**src/rtl/axis_stream_stat.sv**
```systemverilog
// rtl/axis_stream_stat.sv - AXI-stream test sink with programmable backpressure and per-channel statistics
module axis_stream_stat #(
  parameter  int NCH   = 4,
  parameter  int CNT_W = 16,
  parameter  int SAT   = 0,
  parameter  int GAP   = 0,
  localparam int CH_W  = (NCH > 1) ? $clog2(NCH) : 1
) (
  input  logic             clock,
  input  logic             rst_n,
  input  logic             axis_tvalid,
  output logic             axis_tready,
  input  logic             axis_tlast,
  input  logic [CH_W-1:0]  axis_tuser,
  input  logic             enable,
  input  logic             clear,
  input  logic [CH_W-1:0]  rd_ch,
  output logic [CNT_W-1:0] rd_beat,
  output logic [CNT_W-1:0] rd_pkt,
  output logic [CNT_W-1:0] stall_cnt,
  output logic             pkt_err,
  output logic [CH_W-1:0]  err_ch
);

  localparam int GAP_W = (GAP > 0) ? $clog2(GAP + 1) : 1;

  typedef enum logic {
    S_IDLE,
    S_IN_PKT
  } state_t;

  logic                       gap_hit;
  logic                       fire;

  logic [NCH-1:0][CNT_W-1:0]  beat_q, beat_d;
  logic [NCH-1:0][CNT_W-1:0]  pkt_q, pkt_d;
  logic [CNT_W-1:0]           stall_q, stall_d;
  state_t                     state_q, state_d;
  logic [CH_W-1:0]            cur_ch_q, cur_ch_d;
  logic                       pkt_err_q, pkt_err_d;
  logic [CH_W-1:0]            err_ch_q, err_ch_d;
  logic [CNT_W-1:0]           rd_beat_q, rd_pkt_q;

  // Counter step: wraps naturally, or holds at all-ones when saturating.
  function automatic logic [CNT_W-1:0] inc(input logic [CNT_W-1:0] v);
    if ((SAT != 0) && (&v)) return v;
    return v + 1'b1;
  endfunction

  if (GAP > 0) begin : g_gap
    logic [GAP_W-1:0] gap_q, gap_d;

    // Gap counter advances only while enabled, wrapping after GAP.
    always_comb begin
      gap_d = gap_q;
      if (enable) gap_d = (gap_q == GAP_W'(GAP)) ? '0 : gap_q + 1'b1;
    end

    // Gap counter register; untouched by clear.
    always_ff @(posedge clock or negedge rst_n) begin
      if (!rst_n) gap_q <= '0;
      else        gap_q <= gap_d;
    end

    assign gap_hit = (gap_q == GAP_W'(GAP));
  end else begin : g_nogap
    assign gap_hit = 1'b0;
  end

  // Ready is held low through reset so nothing is accepted before the block is live.
  assign axis_tready = rst_n & enable & ~gap_hit;
  assign fire        = axis_tvalid & axis_tready;

  // Next-state for counters, packet FSM and interleave error; clear overrides everything.
  always_comb begin
    beat_d    = beat_q;
    pkt_d     = pkt_q;
    stall_d   = stall_q;
    state_d   = state_q;
    cur_ch_d  = cur_ch_q;
    pkt_err_d = pkt_err_q;
    err_ch_d  = err_ch_q;
    if (clear) begin
      beat_d    = '0;
      pkt_d     = '0;
      stall_d   = '0;
      state_d   = S_IDLE;
      cur_ch_d  = '0;
      pkt_err_d = 1'b0;
      err_ch_d  = '0;
    end else begin
      if (axis_tvalid && !axis_tready) stall_d = inc(stall_q);
      if (fire) begin
        beat_d[axis_tuser] = inc(beat_q[axis_tuser]);
        if (axis_tlast) pkt_d[axis_tuser] = inc(pkt_q[axis_tuser]);
        case (state_q)
          S_IDLE: begin
            if (!axis_tlast) begin
              state_d  = S_IN_PKT;
              cur_ch_d = axis_tuser;
            end
          end
          S_IN_PKT: begin
            if (axis_tuser != cur_ch_q) begin
              pkt_err_d = 1'b1;
              if (!pkt_err_q) err_ch_d = axis_tuser;
            end
            if (axis_tlast) state_d = S_IDLE;
          end
          default: state_d = S_IDLE;
        endcase
      end
    end
  end

  // State registers for statistics and packet tracking.
  always_ff @(posedge clock or negedge rst_n) begin
    if (!rst_n) begin
      beat_q    <= '0;
      pkt_q     <= '0;
      stall_q   <= '0;
      state_q   <= S_IDLE;
      cur_ch_q  <= '0;
      pkt_err_q <= 1'b0;
      err_ch_q  <= '0;
    end else begin
      beat_q    <= beat_d;
      pkt_q     <= pkt_d;
      stall_q   <= stall_d;
      state_q   <= state_d;
      cur_ch_q  <= cur_ch_d;
      pkt_err_q <= pkt_err_d;
      err_ch_q  <= err_ch_d;
    end
  end

  // Registered readout of the selected channel, sampled every cycle.
  always_ff @(posedge clock or negedge rst_n) begin
    if (!rst_n) begin
      rd_beat_q <= '0;
      rd_pkt_q  <= '0;
    end else begin
      rd_beat_q <= beat_q[rd_ch];
      rd_pkt_q  <= pkt_q[rd_ch];
    end
  end

  assign rd_beat   = rd_beat_q;
  assign rd_pkt    = rd_pkt_q;
  assign stall_cnt = stall_q;
  assign pkt_err   = pkt_err_q;
  assign err_ch    = err_ch_q;

endmodule

```
**config.mk**
```make
export PLATFORM = ihp-sg13g2
export DESIGN_NAME = axis_stream_stat
export DESIGN_NICKNAME = d
export VERILOG_FILES = /design/src/rtl/axis_stream_stat.sv
export SDC_FILE = /design/constraint.sdc
export NUM_CORES = 1
export LEC_CHECK = 0
export BUFFER_PORTS_ARGS = -buffer_cell sg13g2_buf_2
export CAP_MARGIN = 5
export CORE_MARGIN = 20
export CORE_UTILIZATION = 65
export CTS_BUF_LIST = sg13g2_buf_4
export CTS_CLUSTER_SIZE = 5
export DETAILED_ROUTE_END_ITERATION = 7
export PLACE_DENSITY_LB_ADDON = 0.05
export SYNTH_ARGS = -nofsm -noshare
export SYNTH_HDL_FRONTEND = slang
export SYNTH_SLANG_ARGS = --single-unit
```
**constraint.sdc**
```tcl
create_clock -name clock -period 3.2 [get_ports clock]
set_input_delay 0.48 -clock clock [delete_from_list [all_inputs] [get_ports clock]]
set_output_delay 0.48 -clock clock [all_outputs]
set_load 0.1 [all_outputs]
```
==> results.sh, run 1 <==
export IMPL_run_status="finished, violations left"
export IMPL_violations="max-fanout violations"
export IMPL_intPower_mw=3.748
export IMPL_antenna_cells=0
export IMPL_skew_ps=12.83
export IMPL_worstHoldPathCells=2
export IMPL_critical_path_cell_chain="buf_2, buf_1, buf_2, mux4_1, nand4_1, nor4_1, xnor2_1, o21ai_1"
export IMPL_rsz0062_at_grt="no"
export IMPL_taps=0
export IMPL_finalSetupViolations=0
export IMPL_drc=0
export IMPL_setup_worst_path_start="axis_tuser[0]"
export IMPL_numCtsBuffers=49
export IMPL_cts_tree="done"
export IMPL_insertion_delay_ps=400
export IMPL_power_frac_comb=0.051
export IMPL_dominantRegCellSynth="dfrbpq_1"
export IMPL_clock_sinks=182
export IMPL_core_area_sq_um=23730
export IMPL_p_clk_frac=0.254
export IMPL_grt_pass1_vias=6608
export IMPL_r2r_start="beat_q[32]$_DFFE_PN0P_"
export IMPL_layout_commonest_cell="dfrbpq_1"
export IMPL_vias=6371
export IMPL_syn_to_final_growth_pct=8.282
export IMPL_cts_hold_buf=0
export IMPL_fmax_mhz=450.5
export IMPL_final_layout_size_suffix_gt1_frac=0.1315
export IMPL_peakVddDrop_mv=4.283
export IMPL_place_hpwl_um=21660
export IMPL_io_buffers=61
export IMPL_end_kind="register"
export IMPL_grt_pass1_wl_um=46200
export IMPL_fin_setup_tns_ps=0
export IMPL_critical_path_arrival_ps=2490
export IMPL_gr_total_overflow=0
export IMPL_nets=907
export IMPL_antenna_found_initial=0
export IMPL_p_per_area_nw_per_um2=253.9
export IMPL_root_buffer="buf_4"
export IMPL_leakage_nw=491.3
export IMPL_hp_class="register to register"
export IMPL_relSlewSlack=0.7432
export IMPL_grt_max_degree=17
export IMPL_cts_max_level=5
export IMPL_finalCritPeriodShare=0.6936
export IMPL_dp_slack_ps=635.0
export IMPL_fin_crit_ps=2220
export IMPL_ff2ff_setup_slack_ps=1280
export IMPL_post_cts_setup_buffers=0
export IMPL_clk_pin_slew_ps=40
export IMPL_rows=40
export IMPL_path_common_cell="buf_2"
export IMPL_path_class="input port to register"
export IMPL_p_sw_frac=0.1532
export IMPL_drv_slew=0
export IMPL_cp_max_fo=8
export IMPL_grtUsageTotal=0.1017
export IMPL_dieArea_sq_um=38960
export IMPL_p_seq_frac=0.695
export IMPL_critPathTopFamily="buffers and inverters"
export IMPL_reg2regPathDepth=6
export IMPL_drtIter0Drc=368
export IMPL_total_power_mw=4.427
export IMPL_synth_area_sq_um=16100
export IMPL_yosys_warnings=1
export IMPL_crit_path_max_incr_delay_ps=330
export IMPL_die_width_um=197.4
export IMPL_clock_path_buffers=3
export IMPL_vias_per_cell=7.040
export IMPL_start_util=0.6785
export IMPL_finalHoldViolations=0
export IMPL_cp_slowest_cell="nand4_1"
export IMPL_worst_pin_slew_ps=644.0
export IMPL_wl_um=29560
export IMPL_fin_ws_ps=980.3
export IMPL_r2r_end="beat_q[13]$_DFFE_PN0P_"
export IMPL_drv_fanout=1
export IMPL_synth_seq_cells=182
export IMPL_crit_path_start_kind="input port"
export IMPL_drv_cap=0
export IMPL_holdCritStartpoint="pkt_q[58]$_DFFE_PN0P_"
export IMPL_most_common_layout_cells="dfrbpq_1, nand2_1, o21ai_1"
export IMPL_syn_inst=757
export IMPL_syn_avg_cell_area_sq_um=21.27
export IMPL_dieHeight_um=197.4
export IMPL_synth_seq_area_share=0.5537
export IMPL_gp_congestion=0.5195
export IMPL_final_antenna_net_count=0
export IMPL_worstHoldEndpoint="pkt_q[58]$_DFFE_PN0P_"
export IMPL_p_switching_mw=0.6782
export IMPL_firstDrtPassIters=4
export IMPL_cp_buffers_inverters=3
export IMPL_synth_nets=767
export IMPL_cts_resized=0
export IMPL_wl_per_cell_um=32.66
export IMPL_cp_required_ps=3470
export IMPL_synth_distinct_cells=30
export IMPL_pin_count=62
[area by class of cell]
type                       instances  area (sq um)
sequential                       182          8916
clock buffer                      49         711.2
timing repair buffer             152          1217
fill                             990          6296
inverter                          12         65.32
multi-input combinational        500          6472
clock inverter                    10         54.43
[state kept, by name, summed over array words and instances, names as in the netlist]
signal     count
beat_q        64
rd_pkt        16
err_ch         2
pkt_err        1
stall_cnt     16
state_q        1
cur_ch_q       2
rd_beat       16
pkt_q         64
[worst reg2reg max path: cells and delay by family (launching register included)]
| kind | cells | stage delay, ps |
|---|---|---|
| buf+inv | 1 | 220 |
| mux | 1 | 300 |
| compound gates | 1 | 100 |
| flops | 1 | 210 |
| xor+xnor | 1 | 220 |
| simple gates | 2 | 760 |
[worst max-delay path by stage]
stage	slack, ps	endpoint	cells past startpoint
CTS	1050	pkt_q[28]$_DFFE_PN0P_	8
global placement	730	pkt_q[30]$_DFFE_PN0P_	8
floorplan	1290	stall_cnt[12]$_DFFE_PN0P_	8
detailed placement	640	pkt_q[28]$_DFFE_PN0P_	8
finish	980	pkt_q[28]$_DFFE_PN0P_	8
global route	880	pkt_q[28]$_DFFE_PN0P_	8
[Yosys cell counts (2+ instances only)]
cell	n	area share
a21oi_1	18	0.010
and2_1	3	0.0017
buf_1	39	0.018
buf_16	2	0.0056
buf_2	13	0.0073
buf_4	6	0.0054
buf_8	3	0.0044
dfrbpq_1	182	0.55
inv_1	12	0.0041
mux4_1	64	0.15
nand2_1	149	0.067
nand2b_1	7	0.0039
nand3_1	15	0.0085
nand3b_1	3	0.0024
nand4_1	10	0.0068
nor2_1	19	0.0086
nor2b_1	5	0.0028
nor3_1	10	0.0056
nor4_1	3	0.0020
nor4_2	7	0.0095
o21ai_1	135	0.076
or2_1	4	0.0023
or4_1	4	0.0036
xnor2_1	30	0.027
xor2_1	9	0.0081
[layer usage]
layer	global-route usage	vias up	routed length, um
Metal5	0	-	47
Metal4	0.0002276	6	764
Metal3	0.1633	139	13460
Metal2	0.2533	3040	15290
Metal1	-	3186	-
[stage by stage]
| step | hold slack [ps] | utilization | instance area [sq um] | cells |
|---|---|---|---|---|
| 5_1_grt | 291.5 | 0.7347 | 17440 | 905 |
| 2_1_floorplan | 271.7 | - | 16100 | 757 |
| 3_3_place_gp | 281.6 | 0.7024 | 16670 | 846 |
| 6_report | 298.2 | 0.7347 | 17440 | 905 |
| 4_1_cts | 294.5 | 0.7347 | 17440 | 905 |
| 3_5_place_dp | 289.7 | 0.7024 | 16670 | 846 |
[power by group through the flow]
stage | Sequential, mW | Clock (mW) | Combinational (mW)
floorplan | 3.12 | 0 | 0.151
global placement | 3.11 | 0 | 0.223
detailed placement | 3.11 | 0 | 0.226
CTS | 3.07 | 1.13 | 0.226
global route | 3.07 | 1.22 | 0.238
finish | 3.07 | 1.12 | 0.227
[logic make-up (layout without fill, tap and decap cells)]
group,count (synthesis),in the layout,synth area share
simple gates,242,242,0.1272
flops,182,182,0.5537
compound gates,154,154,0.08699
buf+inv,75,223,0.04439
mux,65,65,0.1526
xor+xnor,39,39,0.03515
Note: power is estimated with default switching activity, not from simulation.
==> run 2: changes to the inputs <==
Settings changed: CORE_UTILIZATION 65 to 55.
Clock period 3.2 ns to 1.9 ns, I/O delays scaled along.
==> run 2 against run 1 <==
  * The run still ends with max-fanout violations unresolved
  * Sequential share of layout area decreased by 0.90 points
  * Critical path depth decreased by 2
  * Count of clock-buffer cells in the layout unchanged
  * Clock skew increased by 6.8 ps
  * Utilization decreased by 11 points
  * Via count increased by 1.1%
  * Non-clock buffer count increased by 22
  * Total power increased by 69%
  * Clock power increased by 69%
  * Design area increased by 1.8%
  * Worst setup slack got worse by 620 ps
  * Worst hold slack got worse by 240 ps
  * Critical path type is now register to register
  * Largest power group unchanged
==> results.sh, run 2 (synthesized netlist as in run 1, its figures left out) <==
export IMPL_ff2ff_setup_slack_ps=360
export IMPL_clock_path_buffers=3
export IMPL_metal2_usage=0.2158
export IMPL_final_antenna_net_count=0
export IMPL_start_util=0.5666
export IMPL_rows=44
export IMPL_worst_pin_slew_ps=299.8
export IMPL_busiest_layer="Metal2"
export IMPL_gr_total_overflow=0
export IMPL_gp_congestion=0.5026
export IMPL_total_power_mw=7.468
export IMPL_die_width_um=211.1
export IMPL_grt_max_degree=17
export IMPL_fin_setup_tns_ps=0
export IMPL_drv_fanout=1
export IMPL_syn_to_final_growth_pct=10.23
export IMPL_dieHeight_um=211.1
export IMPL_drv_cap=0
export IMPL_reg2regPathDepth=6
export IMPL_worstHoldPathCells=2
export IMPL_path_class="register to register"
export IMPL_numCtsBuffers=49
export IMPL_core_area_sq_um=28420
export IMPL_leakage_nw=764.4
export IMPL_end_kind="register"
export IMPL_vias=6442
export IMPL_critical_path_arrival_ps=1810
export IMPL_root_buffer="buf_4"
export IMPL_peakVddDrop_mv=6.523
export IMPL_cts_tree="done"
export IMPL_cp_required_ps=2170
export IMPL_fmax_mhz=648.5
export IMPL_finalSetupViolations=0
export IMPL_crit_path_start_kind="register"
export IMPL_insertion_delay_ps=410
export IMPL_cts_hold_buf=0
export IMPL_vias_per_cell=6.949
export IMPL_pin_count=62
export IMPL_antenna_cells=0
export IMPL_drv_slew=0
export IMPL_rsz0062_at_grt="no"
export IMPL_hp_class="input port to register"
export IMPL_cp_max_fo=4
export IMPL_post_cts_setup_buffers=0
export IMPL_drtIter0Drc=379
export IMPL_dieArea_sq_um=44570
export IMPL_finalHoldViolations=0
export IMPL_relSlewSlack=0.8804
export IMPL_placed_area_sq_um=16980
export IMPL_antenna_found_initial=0
export IMPL_stdcell_count=927
export IMPL_cts_max_level=5
export IMPL_holdCritStartpoint="clear"
export IMPL_r2r_end="pkt_q[29]$_DFFE_PN0P_"
export IMPL_grtUsageTotal=0.09149
export IMPL_most_common_layout_cells="dfrbpq_1, nand2_1, o21ai_1"
export IMPL_fin_crit_ps=1542
export IMPL_io_buffers=61
export IMPL_place_hpwl_um=22610
export IMPL_r2r_start="pkt_q[51]$_DFFE_PN0P_"
export IMPL_worstHoldEndpoint="stall_cnt[14]$_DFFE_PN0P_"
export IMPL_finalCritPeriodShare=0.8116
export IMPL_clk_pin_slew_ps=40
export IMPL_violations="max-fanout violations"
export IMPL_drc=0
export IMPL_taps=0
export IMPL_firstDrtPassIters=4
export IMPL_final_layout_size_suffix_gt1_frac=0.1521
export IMPL_cts_resized=0
export IMPL_top_regs="beat_q (64), pkt_q (64)"
export IMPL_nets=929
export IMPL_grt_pass1_vias=6802
export IMPL_grt_pass1_wl_um=47670
export IMPL_layout_commonest_cell="dfrbpq_1"
export IMPL_placedCellCount=868
export IMPL_skew_ps=19.62
export IMPL_run_status="finished, violations left"
export IMPL_wl_um=30630
export IMPL_fin_area_sq_um=17750
export IMPL_metal4_usage=0.0007934
export IMPL_clock_sinks=182
export IMPL_p_per_area_nw_per_um2=420.7
export IMPL_metal3_usage=0.1557
export IMPL_wl_per_cell_um=33.04
==> run 2: through the flow <==
stage / setup WS [ps] / hold WS, ps / util
CTS: 370.3 / 55.18 / 0.6246
finish: 357.9 / 59.88 / 0.6246
global placement: 84.68 / 281.6 / 0.5976
floorplan: 181.8 / 271.7 / -
detailed placement: 59.14 / 289.9 / 0.5976
global route: 238.6 / 33.01 / 0.6246
==> run 2: worst max-delay path, stage by stage, from the launching register on <==
cell and delay (ps):
dfrbpq_1 200, mux4_1 200, nand4_1 280, buf_1 180, nor4_2 200, xnor2_1 240
o21ai_1 120
==> run 2: power breakdown <==
part / switching (mW) / internal, mW
combinational: 0.210 / 0.190
sequential: 0.00411 / 5.17
clock: 0.930 / 0.960
total: 1.14 / 6.32
==> run 2: final cells by class <==
type / instances / area (sq um)
clock inverter: 10 / 54.43
multi-input combinational: 500 / 6472
clock buffer: 49 / 711.2
fill: 1365 / 10670
sequential: 182 / 8916
timing repair buffer: 174 / 1531
inverter: 12 / 65.32
==> run 2: how the worst max path moves through the flow <==
stage,start,endpoint,slack [ps],cells past startpoint
2_1_floorplan,enable,stall_cnt[12]$_DFFE_PN0P_,180,8
3_3_place_gp,axis_tuser[0],pkt_q[29]$_DFFE_PN0P_,80,8
3_5_place_dp,axis_tuser[0],pkt_q[29]$_DFFE_PN0P_,60,8
4_1_cts,pkt_q[51]$_DFFE_PN0P_,pkt_q[29]$_DFFE_PN0P_,370,6
5_1_grt,stall_cnt[0]$_DFFE_PN0P_,stall_cnt[9]$_DFFE_PN0P_,240,7
6_report,pkt_q[51]$_DFFE_PN0P_,pkt_q[29]$_DFFE_PN0P_,360,6
==> run 2: metal layers <==
| layer | wire length, um | up-vias |
|---|---|---|
| Metal1 | - | 3236 |
| Metal2 | 15420 | 3086 |
| Metal3 | 14600 | 114 |
| Metal4 | 600 | 6 |
| Metal5 | 12 | - |
==> run 3: changes to the inputs <==
Settings changed: CORE_UTILIZATION 55 to 61.
Clock period 1.9 ns to 1.5 ns, I/O delays scaled along.
==> run 3 against run 2 <==
  * The run still ends with max-fanout violations unresolved
  * Fmax increased by 9.8%
  * Largest cell class unchanged
  * Clock skew fell by 9.3 ps
  * Wire length grew 0.60%
  * Largest power group unchanged
==> results.sh, run 3 (synthesized netlist as in run 1, its figures left out) <==
export IMPL_run_status="finished, violations left"
export IMPL_violations="max-fanout violations"
export IMPL_hp_class="input port to register"
export IMPL_insertion_delay_ps=410
export IMPL_top_regs="beat_q (64), pkt_q (64)"
export IMPL_rows=42
export IMPL_worstHoldPathCells=3
export IMPL_worstHoldEndpoint="stall_cnt[0]$_DFFE_PN0P_"
export IMPL_grtUsageTotal=0.09961
export IMPL_peakVddDrop_mv=9.432
export IMPL_gr_total_overflow=0
export IMPL_rsz0062_at_grt="no"
export IMPL_ff2ff_setup_slack_ps=100
export IMPL_grt_max_degree=17
export IMPL_taps=0
export IMPL_post_cts_setup_buffers=0
export IMPL_wl_um=30820
export IMPL_gp_congestion=0.5313
export IMPL_vias_per_cell=6.825
export IMPL_wl_per_cell_um=31.48
export IMPL_fin_setup_tns_ps=0
export IMPL_pin_count=62
export IMPL_worst_pin_slew_ps=325.8
export IMPL_whs_ps=58.25
export IMPL_drtIter0Drc=353
export IMPL_r2r_end="pkt_q[56]$_DFFE_PN0P_"
export IMPL_holdCritStartpoint="axis_tvalid"
export IMPL_final_antenna_net_count=0
export IMPL_critical_path_arrival_ps=1680
export IMPL_finalHoldViolations=0
export IMPL_cp_max_fo=7
export IMPL_grt_pass1_wl_um=48270
export IMPL_path_class="register to register"
export IMPL_cp_required_ps=1780
export IMPL_fmax_mhz=712.4
export IMPL_firstDrtPassIters=4
export IMPL_total_power_mw=9.501
export IMPL_syn_to_final_growth_pct=14.78
export IMPL_dp_slack_ps=-147.1
export IMPL_grt_pass1_vias=6969
export IMPL_antenna_found_initial=0
export IMPL_cts_tree="done"
export IMPL_fin_ws_ps=96.20
export IMPL_layout_commonest_cell="dfrbpq_1"
export IMPL_drc=0
export IMPL_seq_area_sq_um=8921
export IMPL_drv_slew=0
export IMPL_dieHeight_um=202.5
export IMPL_finalCritPeriodShare=0.9359
export IMPL_reg2regPathDepth=7
export IMPL_setup_worst_path_start="pkt_q[3]$_DFFE_PN0P_"
export IMPL_clock_sinks=182
export IMPL_fillers=1117
export IMPL_clock_path_buffers=3
export IMPL_drv_cap=0
export IMPL_end_kind="register"
export IMPL_io_buffers=61
export IMPL_nets=980
export IMPL_final_layout_size_suffix_gt1_frac=0.1808
export IMPL_most_common_layout_cells="dfrbpq_1, nand2_1, o21ai_1"
export IMPL_finalSetupViolations=0
export IMPL_antenna_cells=0
export IMPL_core_area_sq_um=25760
export IMPL_place_hpwl_um=23350
export IMPL_r2r_start="pkt_q[3]$_DFFE_PN0P_"
export IMPL_fin_crit_ps=1404
export IMPL_skew_ps=10.34
export IMPL_die_width_um=202.5
export IMPL_start_util=0.6252
export IMPL_multiInputGateArea_sq_um=6483
export IMPL_root_buffer="buf_4"
export IMPL_crit_path_start_kind="register"
export IMPL_clk_pin_slew_ps=40
export IMPL_cts_max_level=5
export IMPL_drv_fanout=1
export IMPL_dieArea_sq_um=41000
export IMPL_vias=6682
export IMPL_leakage_nw=566.4
export IMPL_relSlewSlack=0.8701
export IMPL_numCtsBuffers=49
export IMPL_p_per_area_nw_per_um2=514.0
run 3: cell types whose count changed in the layout (fill, tap and decap cells not counted), moves of 3 or more:
cell      change
buf_1        +19
buf_16        +5
buf_2        +15
buf_4         +8
buf_8         +4
dfrbpq_1      -3
dfrbpq_2      +3
run 3: worst max-delay path, cell delays in order (launching register included):
cell and delay, ps:
dfrbpq_1 220, mux4_1 200, nand4_1 200, buf_8 140
buf_4 80, nor3_1 130, xnor2_1 190, o21ai_1 100
run 3: worst max path at each step:
stage	slack [ps]	depth (start not counted)	endpoint
after floorplan	7	7	stall_cnt[15]$_DFFE_PN0P_
after global placement	-150	9	pkt_q[63]$_DFFE_PN0P_
after detailed placement	-150	8	beat_q[26]$_DFFE_PN0P_
after CTS	120	7	pkt_q[29]$_DFFE_PN0P_
after global routing	10	7	pkt_q[56]$_DFFE_PN0P_
final	100	7	pkt_q[56]$_DFFE_PN0P_
run 3: area by class of cell:
class / count / area share
Sequential cell: 182 / 0.4827
Multi-Input combinational cell: 500 / 0.3507
Timing Repair Buffer: 225 / 0.1213
Clock buffer: 49 / 0.03848
Inverter: 12 / 0.003534
Clock inverter: 11 / 0.003239
run 3: through the flow:
stage | cell area (sq um) | util | std cells
after CTS | 18470 | 0.7172 | 979
after global placement | 17700 | 0.6872 | 919
after floorplan | 16110 | - | 757
after detailed placement | 17700 | 0.6872 | 919
after global routing | 18480 | 0.7176 | 979
final | 18480 | 0.7176 | 979
run 3: report_power, final:
part | internal [mW] | switching [mW] | total (mW)
Sequential | 6.55 | 0.00566 | 6.56
Clock | 1.22 | 1.17 | 2.39
Combinational | 0.280 | 0.275 | 0.555
Total | 8.05 | 1.45 | 9.50
run 3: repair_timing:
item                                    4_1_cts  5_1_grt
gates resized for setup                       0        1
endpoints found under the setup margin        0        3
hold buffers                                  0        0
run 3: routing by layer:
layer	up-vias	GRT usage	routed length, um
Metal1	3340	-	-
Metal5	-	0	12
Metal3	142	0.1644	14310
Metal4	3	0	639
Metal2	3197	0.2421	15860
